==> config.mk <==
export PLATFORM = asap7
export DESIGN_NAME = gf2m_square_seq
export DESIGN_NICKNAME = d
export VERILOG_FILES = /design/src/rtl/gf2m_pkg.sv /design/src/rtl/gf2m_sqr_addr_gen.sv /design/src/rtl/gf2m_square_seq.sv
export SDC_FILE = /design/constraint.sdc
export NUM_CORES = 1
export LEC_CHECK = 0
export ABC_AREA = 1
export BUFFER_PORTS_ARGS = -buffer_cell BUFx4_ASAP7_75t_R
export CORE_UTILIZATION = 39
export CORNER = TC
export DETAILED_ROUTE_END_ITERATION = 10
export MAX_ROUTING_LAYER = M5
export PLACE_DENSITY = 0.67
export RECOVER_POWER = 25
export SLEW_MARGIN = 5
export SYNTH_ARGS = -nofsm -noshare
export SYNTH_HDL_FRONTEND = slang
export SYNTH_SLANG_ARGS = --single-unit
export TNS_END_PERCENT = 100
==> constraint.sdc <==
# times in ps, capacitances in fF
create_clock -name clk -period 430 [get_ports clk]
set_clock_uncertainty 15 [all_clocks]
set_input_delay 64.5 -clock clk [delete_from_list [all_inputs] [get_ports clk]]
set_output_delay 64.5 -clock clk [all_outputs]
set_load 0.5 [all_outputs]
==> src/rtl/gf2m_pkg.sv <==
`default_nettype none
// ============================================================================
// Module  : gf2m_pkg
// Purpose : Shared definitions for the GF(2^m) squaring sequencer: command
//           code, FSM state encoding and the source word / half-word count
//           derivations.
// Ports   : none (package)
// Rev     : 1.0  initial release
// ============================================================================
package gf2m_pkg;

  localparam logic [3:0] CMD_SQR = 4'h2;

  typedef enum logic [2:0] {
    ST_IDLE  = 3'd0,
    ST_SETUP = 3'd1,
    ST_RD    = 3'd2,
    ST_WR    = 3'd3,
    ST_RED   = 3'd4,
    ST_DONE  = 3'd5
  } sqr_state_e;

  // Number of source words covering a degree-len polynomial.
  // lg_word is log2 of the word width (word width is a power of two).
  function automatic logic [31:0] calc_n(input logic [31:0] len, input int lg_word);
    return (len >> lg_word) + 32'd1;
  endfunction

  // Number of half-words; each source half-word expands to one full
  // destination word after squaring (bits are interleaved with zeros).
  function automatic logic [31:0] calc_h(input logic [31:0] len, input int lg_word);
    return (len >> (lg_word - 1)) + 32'd1;
  endfunction

endpackage
`default_nettype wire

==> src/rtl/gf2m_sqr_addr_gen.sv <==
`default_nettype none
// ============================================================================
// Module  : gf2m_sqr_addr_gen
// Purpose : Combinational address / bank-select generator. Given the current
//           half-word index (as word offset + odd flag) and the phase of the
//           sequencer, produces the source read address and half select and
//           the destination bank enables and addresses.
// Ports   : i_rd, i_wr        - sequencer is in the read / write phase
//           i_h_odd           - bit 0 of the half-word index h
//           i_word            - h >> 1, already wrapped to ADDR_W bits
//           i_src_base        - start_addr - N, latched at start
//           i_dst_base        - dst_addr, latched at start
//           o_addr_a, o_byte_pos_a       - source address / half select
//           o_w_c, o_addr_c, o_w_d, o_addr_d - bank C / D write port
// Rev     : 1.0  initial release
// ============================================================================
module gf2m_sqr_addr_gen #(
  parameter int ADDR_W = 3
) (
  input  logic              i_rd,
  input  logic              i_wr,
  input  logic              i_h_odd,
  input  logic [ADDR_W-1:0] i_word,
  input  logic [ADDR_W-1:0] i_src_base,
  input  logic [ADDR_W-1:0] i_dst_base,
  output logic [ADDR_W-1:0] o_addr_a,
  output logic              o_byte_pos_a,
  output logic              o_w_c,
  output logic [ADDR_W-1:0] o_addr_c,
  output logic              o_w_d,
  output logic [ADDR_W-1:0] o_addr_d
);

  logic [ADDR_W-1:0] w_src_addr;
  logic [ADDR_W-1:0] w_dst_addr;

  // Natural ADDR_W-bit wrap on both sums.
  assign w_src_addr = i_src_base + i_word;
  assign w_dst_addr = i_dst_base + i_word;

  // Addresses are forced to zero outside their active phase so the bus is
  // quiet in IDLE/SETUP/RED/DONE and after reset.
  assign o_addr_a     = i_rd ? w_src_addr : '0;
  assign o_byte_pos_a = i_rd & i_h_odd;

  // Even half-words land in bank C, odd ones in bank D.
  assign o_w_c    = i_wr & ~i_h_odd;
  assign o_w_d    = i_wr &  i_h_odd;
  assign o_addr_c = o_w_c ? w_dst_addr : '0;
  assign o_addr_d = o_w_d ? w_dst_addr : '0;

endmodule
`default_nettype wire

==> src/rtl/gf2m_square_seq.sv <==
`default_nettype none
// ============================================================================
// Module  : gf2m_square_seq
// Purpose : Sequencer for GF(2^m) polynomial squaring. Walks the source
//           polynomial half-word by half-word (read, then write to bank C for
//           even / bank D for odd half-words), optionally hands the result to
//           an external reducer and repeats.
// Config  : `define SQR_REPEAT_EN  - run max(rep_cnt,1) passes with a reducer
//           handshake (red_req / red_done) between passes. Without it a
//           single pass runs, rep_cnt/red_done are ignored, red_req is 0.
// Ports   : clk, rst (sync, active high)
//           command, start_addr, dst_addr, Data_len_Polynomial, rep_cnt
//           b_adbus_A, byte_pos_A        - source read port
//           b_w_C, b_adbus_C, b_w_D, b_adbus_D - destination banks
//           red_req / red_done           - reducer handshake
//           cmd_sqr (busy), interupt (completion pulse)
// Rev     : 1.0  initial release
// ============================================================================
module gf2m_square_seq #(
  parameter int ADDR_W = 3,
  parameter int LEN_W  = 10,
  parameter int WORD_W = 256,
  parameter int REP_W  = 4
) (
  input  logic              clk,
  input  logic              rst,
  input  logic [3:0]        command,
  input  logic [ADDR_W-1:0] start_addr,
  input  logic [ADDR_W-1:0] dst_addr,
  input  logic [LEN_W-1:0]  Data_len_Polynomial,
  input  logic [REP_W-1:0]  rep_cnt,
  output logic [ADDR_W-1:0] b_adbus_A,
  output logic              byte_pos_A,
  output logic              b_w_C,
  output logic [ADDR_W-1:0] b_adbus_C,
  output logic              b_w_D,
  output logic [ADDR_W-1:0] b_adbus_D,
  output logic              red_req,
  input  logic              red_done,
  output logic              cmd_sqr,
  output logic              interupt
);

  import gf2m_pkg::*;

  localparam int LG_W = $clog2(WORD_W);

  sqr_state_e        r_state;
  logic [ADDR_W-1:0] r_src_base;
  logic [ADDR_W-1:0] r_dst_base;
  logic [LEN_W-1:0]  r_h_last;   // H - 1
  logic [LEN_W-1:0]  r_h;        // current half-word index
  logic [ADDR_W-1:0] r_word;     // h >> 1, wrapped to the address width

  logic [ADDR_W-1:0] w_n;
  logic [LEN_W-1:0]  w_h_last;
  logic              w_last_half;

  assign w_n         = ADDR_W'(calc_n(32'(Data_len_Polynomial), LG_W));
  assign w_h_last    = LEN_W'(calc_h(32'(Data_len_Polynomial), LG_W) - 32'd1);
  assign w_last_half = (r_h == r_h_last);

`ifdef SQR_REPEAT_EN
  logic [REP_W-1:0] r_pass;
  logic [REP_W-1:0] r_pass_last;
  logic             r_red_req;
  logic [REP_W-1:0] w_pass_last;

  // rep_cnt of 0 runs a single pass, same as 1.
  assign w_pass_last = (rep_cnt == '0) ? '0 : rep_cnt - REP_W'(1);
  assign red_req     = r_red_req;
`else
  logic w_unused_rep;
  assign w_unused_rep = ^{rep_cnt, red_done};
  assign red_req      = 1'b0;
`endif

  always_ff @(posedge clk) begin
    if (rst) begin
      r_state    <= ST_IDLE;
      r_src_base <= '0;
      r_dst_base <= '0;
      r_h_last   <= '0;
      r_h        <= '0;
      r_word     <= '0;
`ifdef SQR_REPEAT_EN
      r_pass      <= '0;
      r_pass_last <= '0;
      r_red_req   <= 1'b0;
`endif
    end else begin
`ifdef SQR_REPEAT_EN
      r_red_req <= 1'b0;
`endif
      case (r_state)
        ST_IDLE: begin
          if (command == CMD_SQR) begin
            r_state    <= ST_SETUP;
            r_src_base <= start_addr - w_n;
            r_dst_base <= dst_addr;
            r_h_last   <= w_h_last;
            r_h        <= '0;
            r_word     <= '0;
`ifdef SQR_REPEAT_EN
            r_pass      <= '0;
            r_pass_last <= w_pass_last;
`endif
          end
        end
        ST_SETUP: r_state <= ST_RD;
        ST_RD:    r_state <= ST_WR;
        ST_WR: begin
          if (!w_last_half) begin
            r_h     <= r_h + LEN_W'(1);
            // Word offset advances after the high half of each word.
            if (r_h[0]) begin
              r_word <= r_word + ADDR_W'(1);
            end
            r_state <= ST_RD;
          end else begin
`ifdef SQR_REPEAT_EN
            if (r_pass != r_pass_last) begin
              r_pass    <= r_pass + REP_W'(1);
              r_h       <= '0;
              r_word    <= '0;
              r_red_req <= 1'b1;
              r_state   <= ST_RED;
            end else begin
              r_state <= ST_DONE;
            end
`else
            r_state <= ST_DONE;
`endif
          end
        end
        ST_RED: begin
          // Only reachable with repeat enabled; red_done is looked at here
          // and nowhere else.
          if (red_done) begin
            r_state <= ST_RD;
          end
        end
        ST_DONE: r_state <= ST_IDLE;
        default: r_state <= ST_IDLE;
      endcase
    end
  end

  assign cmd_sqr  = (r_state != ST_IDLE);
  assign interupt = (r_state == ST_DONE);

  gf2m_sqr_addr_gen #(
    .ADDR_W (ADDR_W)
  ) u_addr_gen (
    .i_rd         (r_state == ST_RD),
    .i_wr         (r_state == ST_WR),
    .i_h_odd      (r_h[0]),
    .i_word       (r_word),
    .i_src_base   (r_src_base),
    .i_dst_base   (r_dst_base),
    .o_addr_a     (b_adbus_A),
    .o_byte_pos_a (byte_pos_A),
    .o_w_c        (b_w_C),
    .o_addr_c     (b_adbus_C),
    .o_w_d        (b_w_D),
    .o_addr_d     (b_adbus_D)
  );

endmodule
`default_nettype wire

After elaboration in Yosys (flattened, before gate mapping)
Cells that the tools add are included.
W data, S select, Z words.

word-level totals
  bits in registers = 32
  bits of input ports = 27
  output and inout bits = 15
  logic and storage cells = 50

operators by class
  add/subtract/negate cells = 8
  equal/unequal tests = 11
  multiplexer cells = 14
  bitwise operators = 4
  reduce and logical (&&, ||, !) cells = 7

operators with widths
  cell                     count
  $mux W3                  9
  $mux W10                 2
  $pmux W10 S2             1
  $pmux W3 S5              1
  $add A10 B1 Y10 const B  1
  $eq A10 B10 Y1           1
  $ne A2 B2 Y1 const B     4
  $add A3 B3 Y3            2
  $eq A3 B2 Y1 const B     2
  $eq A3 B3 Y1 const B     2
  $pmux W3 S2              1
  $sub A4 B1 Y5 const B    1
  $add A3 B1 Y4 const B    1
  $eq A4 B2 Y1 const B     1
  $reduce_and A2 Y1        2
  $reduce_and A4 Y1        1
  $add A2 B1 Y3 const B    1
  $add A3 B1 Y3 const B    1
  $and A1 B1 Y1            3
  $eq A3 B1 Y1 const B     1
  $logic_not A3 Y1         1
  $reduce_and A3 Y1        1
  $reduce_bool A3 Y1       1
  $sub A3 B3 Y3            1
  other kinds (2)          2

Longest topological paths before layout
Gate-level depths: netlist (run 1).

  word-level depth = 4
  mapped depth = 8
  mapped depth without buffers = 8

Modules after synthesis
Synthesis (run 1) repeated with hierarchy kept, for this count alone.

unflattened totals
  cell total of the unflattened synthesis = 242
  area total of the unflattened synthesis = 28.139 sq um

by module, submodules not included
  module             times used  cells an instance  area an instance (sq um)  seq. area each (sq um)
  gf2m_square_seq    1           207                24.567                    7.290
  gf2m_sqr_addr_gen  1           35                 3.572                     0.000

Worst setup path after synthesis (run 1)
No wires, ideal clock.

  kind = register -> output
  start = register r_word[0]
  end = output b_adbus_C[2]
  arrival time = 206.7 ps
  required time = 350.5 ps
  setup slack = 143.8 ps
  cell stages (with the launch flop) = 7
  buffers on the path = 1
  path through = DFFHQNx1 > BUFx2 > OR2x2 > FAx1 > XOR2x2 > XOR2x2 > AND2x2

on the way
  word-level cells in the longest chain between the ends = 2

ends and longest elaborated chain
  item                    RTL line                 RTL
  start, declared         gf2m_square_seq.sv:53    logic [ADDR_W-1:0] r_word;
  start signal, assigned  gf2m_square_seq.sv:117   r_word <= r_word + ADDR_W'(1);
  $add A3 B3 Y3           gf2m_sqr_addr_gen.sv:39  assign w_dst_addr = i_dst_base + i_word;
  $mux W3                 gf2m_sqr_addr_gen.sv:49  assign o_addr_c = o_w_c ? w_dst_addr : '0;
  end, declared           gf2m_square_seq.sv:35    output logic [ADDR_W-1:0] b_adbus_C,

No other way between the ends.

Final worst setup path (run 1)
  start = register r_state[2]
  end = output b_adbus_D[2]

on the way
  word-level cells in the longest chain between the ends = 3

ends and longest elaborated chain
  item                    RTL line                 RTL
  start, declared         gf2m_square_seq.sv:48    sqr_state_e r_state;
  start signal, assigned  gf2m_square_seq.sv:80    r_state <= ST_IDLE;
  start signal, assigned  gf2m_square_seq.sv:98    r_state <= ST_SETUP;
  start signal, assigned  gf2m_square_seq.sv:110   ST_SETUP: r_state <= ST_RD;
  $eq A3 B2 Y1            gf2m_square_seq.sv:156   .i_wr (r_state == ST_WR),
  $and A1 B1 Y1           gf2m_sqr_addr_gen.sv:48  assign o_w_d = i_wr & i_h_odd;
  $mux W3                 gf2m_sqr_addr_gen.sv:50  assign o_addr_d = o_w_d ? w_dst_addr : '0;
  end, declared           gf2m_square_seq.sv:37    output logic [ADDR_W-1:0] b_adbus_D,

No other way between the ends.

==> impl_metrics.env, run 1 <==
export IMPL_synth_seq_cells=25
export IMPL_ant_nets=0
export IMPL_peakVddDrop_uv=1480
export IMPL_drive_gt1_share_pct=25.2
export IMPL_post_place_ws_ps=108
export IMPL_vias=1757
export IMPL_clock_latency_ps=51
export IMPL_start_util_pct=39.9
export IMPL_dieArea_sq_um=105
export IMPL_wire_per_inst_um=1.44
export IMPL_cap_violations=0
export IMPL_viasPerCell=5.74
export IMPL_crit_path_start_kind="flip-flop"
export IMPL_period_minus_slack_ps=396
export IMPL_crit_start="r_state[2]$_SDFFE_PP0P_"
export IMPL_die_w_um=10.2
export IMPL_synth_top_area_share_pct=27.5
export IMPL_ctsRootBufferMaster="BUFx2"
export IMPL_clk_transition_reported_paths_ps=44
export IMPL_final_period_utilization_pct=92.1
export IMPL_grt_pass1_wl_um=752
export IMPL_r2r_end="r_h[0]$_SDFFE_PP0P_"
export IMPL_cts_tree="built"
export IMPL_yosysSeqAreaShare_pct=27.5
export IMPL_utilization_pct=46.4
export IMPL_die_h_um=10.2
export IMPL_synth_distinct_cells=28
export IMPL_grt_overflow=0
export IMPL_final_cell_mix="BUFx4 (29), NAND2x1 (26), INVx1 (25), DFFHQNx1 (25), AOI21x1 (21)"
export IMPL_max_freq_ghz=2.52
export IMPL_clock_path_buffers=2
export IMPL_worst_path_max_fanout=10
export IMPL_syn_inst=221
export IMPL_r2r_cells=7
export IMPL_endpoint="b_adbus_D[2]"
export IMPL_core_sq_um=66.5
export IMPL_syn_avg_cell_area_sq_um=0.120
export IMPL_arrival_ps=317
export IMPL_rr_startpoint="r_state[2]$_SDFFE_PP0P_"
export IMPL_seqPwrFrac_pct=56.0
export IMPL_fin_nets=277
export IMPL_switching_share_pct=24.9
export IMPL_rsz0062_at_grt="false"
export IMPL_ys_flop_type="DFFHQNx1"
export IMPL_drc=0
export IMPL_place_congestion=0.555
export IMPL_layout_setup_ws_ps=33.9
export IMPL_hold_path_class="in2reg"
export IMPL_syn_nets=251
export IMPL_yosys_area_top_type="DFFHQNx1"
export IMPL_drv_slew=0
export IMPL_power_internal_uw=94.9
export IMPL_drt_pass1_iter_count=3
export IMPL_ios=42
export IMPL_postCtsResizedCells=0
export IMPL_r2r_slack_ps=108
export IMPL_dp_hpwl_um=365
export IMPL_p_per_area_nw_per_um2=4100
export IMPL_worstPathRequired_ps=351
export IMPL_cts_hold_buffers=0
export IMPL_async_flop_share_pct=0
export IMPL_track_usage_pct=7.31
export IMPL_numCtsBuffers=3
export IMPL_p_clk_share_pct=30.5
export IMPL_synth_area_leaders="DFFHQNx1 (27%), AOI21x1 (9.2%), NAND2x1 (8.6%)"
export IMPL_grt_pass1_vias=1757
export IMPL_cts_setup_buffers=0
export IMPL_tns_ps=0
export IMPL_status="complete, no violations"
export IMPL_max_slew_margin_pct=60.7
export IMPL_setup_violations=0
export IMPL_h_tree_depth=1
export IMPL_critPathKind="reg2out"
export IMPL_switchingPower_uw=31.4
export IMPL_total_leakage_power_uw=0.0291
export IMPL_tightest_slew_ps=126
export IMPL_area_growth_pct=16.3
export IMPL_combPwrFrac_pct=13.5
export IMPL_first_iter_violations=41
export IMPL_hold_viol=0
export IMPL_syn_cell_area_sq_um=26.5
export IMPL_wirelength_um=442
export IMPL_mostFrequentLayoutCell="BUFx4"
export IMPL_yosysWarnings=1
export IMPL_grt_start_max_net_pins=17
export IMPL_portBuffers=29
export IMPL_n_antenna_cell=0
export IMPL_cp_end_kind="primary output"
export IMPL_cts_sinks=25
export IMPL_num_rows=30
## metal layers
layer	track usage, %	wire (um)
M7	-	0
M6	-	0
M5	1.00	11
M4	1.80	21
M3	11.4	221
M2	12.9	187
## Yosys cell counts (4+ instances only)
cell,count
AOI21x1,21
XOR2x2,9
AO21x1,10
NAND3x1,6
NAND2x1,26
DFFHQNx1,25
AND3x1,16
INVx1,24
OR3x1,12
AND2x2,6
BUFx2,5
OAI21x1,16
NOR2x2,4
NOR2x1,18
## logic make-up (layout without fill, tap and decap cells)
group                      Yosys count  count (layout)  share of synthesized area (%)
and+or+nand+nor                     94              94                           35.0
AOI/OAI and AO/OA                   50              50                           20.7
buffers and inverters               37              62                           7.70
DFF                                 25              25                           27.5
xor gates and xnor gates            11              11                           6.65
adders and majority gates            3               3                           2.31
other                                1               1                          0.165
## metrics by stage
stage | cell area [sq um] | total power (uW) | std cells | hold WS (ps)
2_1_floorplan | 26.5 | 86.5 | 221 | 51.3
3_3_place_gp | 30.6 | 91.2 | 302 | 54.0
3_5_place_dp | 30.6 | 91.3 | 302 | 55.2
4_1_cts | 31.0 | 127 | 306 | 21.4
5_1_grt | 30.9 | 130 | 306 | 19.6
6_report | 30.9 | 126 | 306 | 21.0
## area by class of cell
type	count	area, sq um
Clock buffer	4	0.423
Fill cell	359	35.6
Multi-Input combinational cell	158	17.0
Inverter	29	1.37
Sequential cell	25	7.29
Tap cell	60	1.75
Tie cell	1	0.0437
Timing Repair Buffer	29	2.96
## worst max-delay path: stages, from the launching register on
cell and delay, ps:
DFFHQNx1 82, INVx4 21, NOR3x1 49, NAND2x1 45
INVx1 17, AND2x2 23, BUFx4 24
## sequential cells by signal, summed over array words and instances (netlist names)
signal	cells
r_dst_base	3
r_h	10
r_h_last	3
r_src_base	3
r_state	3
r_word	3
## power groups by stage
stage / Clock, uW / Combinational [uW] / Sequential, uW
after floorplan: 0 / 12.5 / 73.9
after global placement: 0 / 17.2 / 74.1
after detailed placement: 0 / 17.2 / 74.1
after CTS: 39.1 / 17.2 / 70.9
after global routing: 40.8 / 17.9 / 70.9
final: 38.6 / 17.1 / 70.8
## worst min path at each step
stage | startpoint | cells past startpoint | end | slack (ps)
5_1_grt | rst | 2 | r_h_last[1]$_SDFFE_PP0P_ | 20
3_5_place_dp | r_dst_base[2]$_SDFFE_PP0P_ | 2 | r_dst_base[2]$_SDFFE_PP0P_ | 55
3_3_place_gp | r_src_base[2]$_SDFFE_PP0P_ | 2 | r_src_base[2]$_SDFFE_PP0P_ | 54
2_1_floorplan | r_dst_base[2]$_SDFFE_PP0P_ | 2 | r_dst_base[2]$_SDFFE_PP0P_ | 51
6_report | rst | 2 | r_h[7]$_SDFFE_PP0P_ | 21
4_1_cts | rst | 2 | r_src_base[2]$_SDFFE_PP0P_ | 21
Power figures use the tool's default switching activity.
==> run 2, diff against run 1 <==
--- a/config.mk
+++ b/config.mk
@@ -12,7 +12,6 @@
 export DETAILED_ROUTE_END_ITERATION = 10
 export MAX_ROUTING_LAYER = M5
 export PLACE_DENSITY = 0.67
-export RECOVER_POWER = 25
 export SLEW_MARGIN = 5
 export SYNTH_ARGS = -nofsm -noshare
 export SYNTH_HDL_FRONTEND = slang
==> constraint.sdc (replaced) <==
# times in ps, capacitances in fF
create_clock -name clk -period 465 [get_ports clk]
set_clock_uncertainty 15 [all_clocks]
set_input_delay 69.75 -clock clk [delete_from_list [all_inputs] [get_ports clk]]
set_output_delay 69.75 -clock clk [all_outputs]
set_load 0.5 [all_outputs]
==> run 2 against run 1 <==
  * Utilization up 0.57 points
  * First-iteration DRC count up 37%
  * Routed wire length grew 2.0%
  * Global-route usage is 0.17 points higher
  * Hold slack improved by 5.3 ps
  * Setup slack improved by 39 ps
  * Register-to-register slack better by 58 ps
  * Final cell count stayed put
  * Via count up 4.2%
  * Non-clock buffer count unchanged
  * Sequential power down 7.5%
  * Critical path type unchanged
  * Critical endpoint is now b_adbus_C[0]
  * Largest cell class unchanged
==> impl_metrics.env, run 2 (synthesized netlist as in run 1, its figures left out) <==
export IMPL_hold_viol=0
export IMPL_hold_path_class="in2reg"
export IMPL_dp_hpwl_um=368
export IMPL_cp_end_kind="primary output"
export IMPL_p_per_area_nw_per_um2=4190
export IMPL_h_tree_depth=1
export IMPL_p_clk_share_pct=37.9
export IMPL_grt_pass1_wl_um=767
export IMPL_max_freq_ghz=2.55
export IMPL_period_minus_slack_ps=392
export IMPL_viasPerCell=5.98
export IMPL_final_cell_mix="BUFx4 (29), NAND2x1 (26), DFFHQNx1 (25)"
export IMPL_drv_slew=0
export IMPL_final_cells=306
export IMPL_clock_latency_ps=52
export IMPL_ios=42
export IMPL_drive_gt1_share_pct=26.0
export IMPL_place_congestion=0.557
export IMPL_tightest_slew_ps=122
export IMPL_cts_setup_buffers=0
export IMPL_dieArea_sq_um=105
export IMPL_cts_hold_buffers=0
export IMPL_clk_transition_reported_paths_ps=48
export IMPL_mostFrequentLayoutCell="BUFx4"
export IMPL_track_usage_pct=7.48
export IMPL_fin_area_sq_um=31.2
export IMPL_crit_path_start_kind="flip-flop"
export IMPL_first_iter_violations=56
export IMPL_largest_reg_flops=10
export IMPL_status="complete, no violations"
export IMPL_portBuffers=29
export IMPL_drc=0
export IMPL_wirelength_um=451
export IMPL_cts_tree="built"
export IMPL_postCtsResizedCells=0
export IMPL_grt_pass1_vias=1796
export IMPL_arrival_ps=307
export IMPL_regMostFlops="r_h"
export IMPL_grt_start_max_net_pins=17
export IMPL_power_internal_uw=100
export IMPL_rr_startpoint="r_state[0]$_SDFFE_PP0P_"
export IMPL_cap_violations=0
export IMPL_start_util_pct=39.9
export IMPL_max_slew_margin_pct=61.9
export IMPL_fin_nets=277
export IMPL_combPwrFrac_pct=12.1
export IMPL_vias=1830
export IMPL_clock_path_buffers=2
export IMPL_ant_nets=0
export IMPL_grt_overflow=0
export IMPL_crit_start="r_state[0]$_SDFFE_PP0P_"
export IMPL_place_area_sq_um=30.6
export IMPL_min_from="rst"
export IMPL_ctsRootBufferMaster="BUFx2"
export IMPL_critPathKind="reg2out"
export IMPL_total_leakage_power_uw=0.0296
export IMPL_core_sq_um=66.5
export IMPL_num_rows=30
export IMPL_die_w_um=10.2
export IMPL_area_growth_pct=17.8
export IMPL_die_h_um=10.2
export IMPL_drt_pass1_iter_count=2
export IMPL_dpl_cell_count=302
export IMPL_worst_path_max_fanout=6
export IMPL_final_period_utilization_pct=84.3
export IMPL_rsz0062_at_grt="false"
export IMPL_switchingPower_uw=30.9
export IMPL_seqPwrFrac_pct=50.0
export IMPL_n_antenna_cell=0
export IMPL_tns_ps=0
export IMPL_numCtsBuffers=3
export IMPL_cts_sinks=25
export IMPL_switching_share_pct=23.6
export IMPL_worstPathRequired_ps=380
export IMPL_setup_violations=0
export IMPL_peakVddDrop_uv=1420
export IMPL_wire_per_inst_um=1.47
-- run 2: cell types whose count changed in the layout (fill, tap and decap cells not counted) --
cell	before	now
INVx2	2	3
BUFx10	1	0
INVx1	25	24
BUFx24	0	1
NOR3x2	0	1
NOR3x1	3	2
-- run 2: critical path, stage by stage (launching register included) --
cell and delay [ps]:
DFFHQNx1 84, INVx1 25, NAND3x1 38, NOR2x2 34
INVx1 31, NOR2x1 15, BUFx4 27
-- run 2: metal layers --
layer / vias up / wire length, um / part of all wire (%) / track usage, %
M1: 757 / - / - / -
M2: 984 / 187 / 41 / 13.0
M3: 72 / 221 / 49 / 11.7
M4: 17 / 28 / 6.2 / 1.60
M5: 0 / 14 / 3.1 / 1.50
M6: 0 / 0 / 0 / -
M7: - / 0 / 0 / -
-- run 2: path summary, 6_finish.rpt --
check	endpoint	slack, ps	depth (start not counted)
max reg2reg	r_word[0]$_SDFFE_PP0P_	166	7
min	r_h[7]$_SDFFE_PP0P_	26	2
max	b_adbus_C[0]	73	6
min reg2reg	r_dst_base[2]$_SDFFE_PP0P_	53	2
-- run 2: power groups by stage --
stage,clock [uW],sequential [uW],combinational (uW)
2_1_floorplan,0,68.4,11.6
3_3_place_gp,0,68.5,15.9
3_5_place_dp,0,68.5,15.9
4_1_cts,50.2,65.5,16.0
5_1_grt,51.8,65.6,16.6
6_report,49.6,65.5,15.8
-- run 2: cell type report --
class	instances	area (sq um)
fillers	366	35.3
multi-input cells	158	17.1
flip-flops and latches	25	7.29
repair buffers	29	2.96
well taps	60	1.75
inverters	29	1.39
clock buffers	4	0.656
tie cells	1	0.0437
-- run 2: through the flow --
stage / hold slack (ps) / setup WS [ps] / total power (uW) / util (%)
global placement: 54.0 / 139 / 84.4 / 46.0
finish: 26.3 / 72.9 / 131 / 47.0
detailed placement: 54.3 / 139 / 84.4 / 46.0
CTS: 25.6 / 72.8 / 132 / 47.0
global route: 25.0 / 60.3 / 134 / 47.0
floorplan: 51.3 / 174 / 80.0 / -
==> run 3, diff against run 2 <==
==> constraint.sdc (replaced) <==
# times in ps, capacitances in fF
create_clock -name clk -period 400 [get_ports clk]
set_clock_uncertainty 15 [all_clocks]
set_input_delay 60 -clock clk [delete_from_list [all_inputs] [get_ports clk]]
set_output_delay 60 -clock clk [all_outputs]
set_load 0.5 [all_outputs]
==> run 3 against run 2 <==
  * Power increased by 16%
  * Critical path depth unchanged
  * Routed wire length decreased by 0.44%
  * First-iteration DRC count decreased by 45%
  * Global-route usage about the same
  * Register-to-register slack got worse by 63 ps
  * Critical path type unchanged
  * Largest cell class unchanged
  * Largest power group unchanged
  * Highest routed layer unchanged
==> impl_metrics.env, run 3 (synthesized netlist as in run 1, its figures left out) <==
export IMPL_status="complete, no violations"
export IMPL_p_per_area_nw_per_um2=4860
export IMPL_dpl_cell_count=302
export IMPL_grt_start_max_net_pins=17
export IMPL_worst_path_max_fanout=6
export IMPL_tightest_slew_ps=122
export IMPL_wire_per_inst_um=1.47
export IMPL_place_congestion=0.554
export IMPL_drt_pass1_iter_count=3
export IMPL_die_w_um=10.2
export IMPL_dp_hpwl_um=368
export IMPL_largest_reg_flops=10
export IMPL_rsz0062_at_grt="false"
export IMPL_cts_hold_buffers=0
export IMPL_h_tree_depth=1
export IMPL_cts_setup_buffers=0
export IMPL_numCtsBuffers=3
export IMPL_total_leakage_power_uw=0.0296
export IMPL_tns_ps=0
export IMPL_worstPathRequired_ps=325
export IMPL_clock_path_buffers=2
export IMPL_grt_pass1_wl_um=771
export IMPL_max_slew_margin_pct=62.0
export IMPL_postCtsResizedCells=0
export IMPL_fin_nets=277
export IMPL_clock_latency_ps=53
export IMPL_wirelength_um=449
export IMPL_first_iter_violations=31
export IMPL_arrival_ps=306
export IMPL_ios=42
export IMPL_setup_violations=0
export IMPL_core_sq_um=66.5
export IMPL_crit_path_start_kind="flip-flop"
export IMPL_n_antenna_cell=0
export IMPL_grt_overflow=0
export IMPL_track_usage_pct=7.51
export IMPL_utilization_pct=47.0
export IMPL_critPathKind="reg2out"
export IMPL_dieArea_sq_um=105
export IMPL_drive_gt1_share_pct=26.0
export IMPL_peakVddDrop_uv=1670
export IMPL_vias=1792
export IMPL_viasPerCell=5.86
export IMPL_regMostFlops="r_h"
export IMPL_drv_slew=0
export IMPL_final_cell_mix="BUFx4 (29), NAND2x1 (26), DFFHQNx1 (25)"
export IMPL_hold_viol=0
export IMPL_portBuffers=29
export IMPL_final_period_utilization_pct=95.2
export IMPL_max_freq_ghz=2.63
export IMPL_final_cells=306
export IMPL_grt_pass1_vias=1793
export IMPL_area_growth_pct=17.8
export IMPL_cap_violations=0
export IMPL_die_h_um=10.2
export IMPL_drc=0
export IMPL_ctsRootBufferMaster="BUFx2"
export IMPL_hold_path_class="in2reg"
export IMPL_ant_nets=0
export IMPL_clk_transition_reported_paths_ps=49
export IMPL_cts_tree="built"
export IMPL_power_uw=152
export IMPL_cts_sinks=25
export IMPL_num_rows=30
export IMPL_start_util_pct=39.9
export IMPL_period_minus_slack_ps=381
export IMPL_cp_end_kind="primary output"
export IMPL_mostFrequentLayoutCell="BUFx4"
run 3: layout make-up:
cell class	instances	area (sq um)
tie cells	1	0.0437
fillers	357	35.3
flip-flops and latches	25	7.29
repair buffers	29	2.96
multi-input cells	158	17.1
clock buffers	4	0.656
well taps	60	1.75
inverters	29	1.39
run 3: final timing paths:
path | slack [ps] | endpoint | start | depth (start not counted)
min reg2reg | 53 | r_h_last[2]$_SDFFE_PP0P_ | r_h_last[2]$_SDFFE_PP0P_ | 2
max reg2reg | 104 | r_h[0]$_SDFFE_PP0P_ | r_state[2]$_SDFFE_PP0P_ | 7
max | 19 | b_adbus_C[0] | r_state[0]$_SDFFE_PP0P_ | 6
min | 16 | r_h[7]$_SDFFE_PP0P_ | rst | 2
run 3: stage by stage:
step           worst slack (ps)  cell area [sq um]  hold slack (ps)
5_1_grt                    3.09               31.2             15.0
3_3_place_gp               84.1               30.6             54.0
3_5_place_dp               83.3               30.6             54.1
4_1_cts                    17.0               31.2             15.3
6_report                   19.2               31.2             15.7
2_1_floorplan               118               26.5             51.3
run 3: power by group:
group,switching [uW],internal (uW)
Clock,24.8,32.5
Sequential,1.28,74.8
Combinational,9.50,8.94
run 3: critical path: stages, from the launching register on:
cell and delay (ps):
DFFHQNx1 83, INVx1 24, NAND3x1 38, NOR2x2 34, INVx1 31, NOR2x1 15
BUFx4 27
run 3: metal layers:
layer	GRT usage (%)	wire, um	vias to the layer above
M7	-	0	-
M6	-	0	0
M5	1.50	13	0
M4	1.48	21	18
M3	11.7	221	57
M2	13.2	192	960
M1	-	-	757
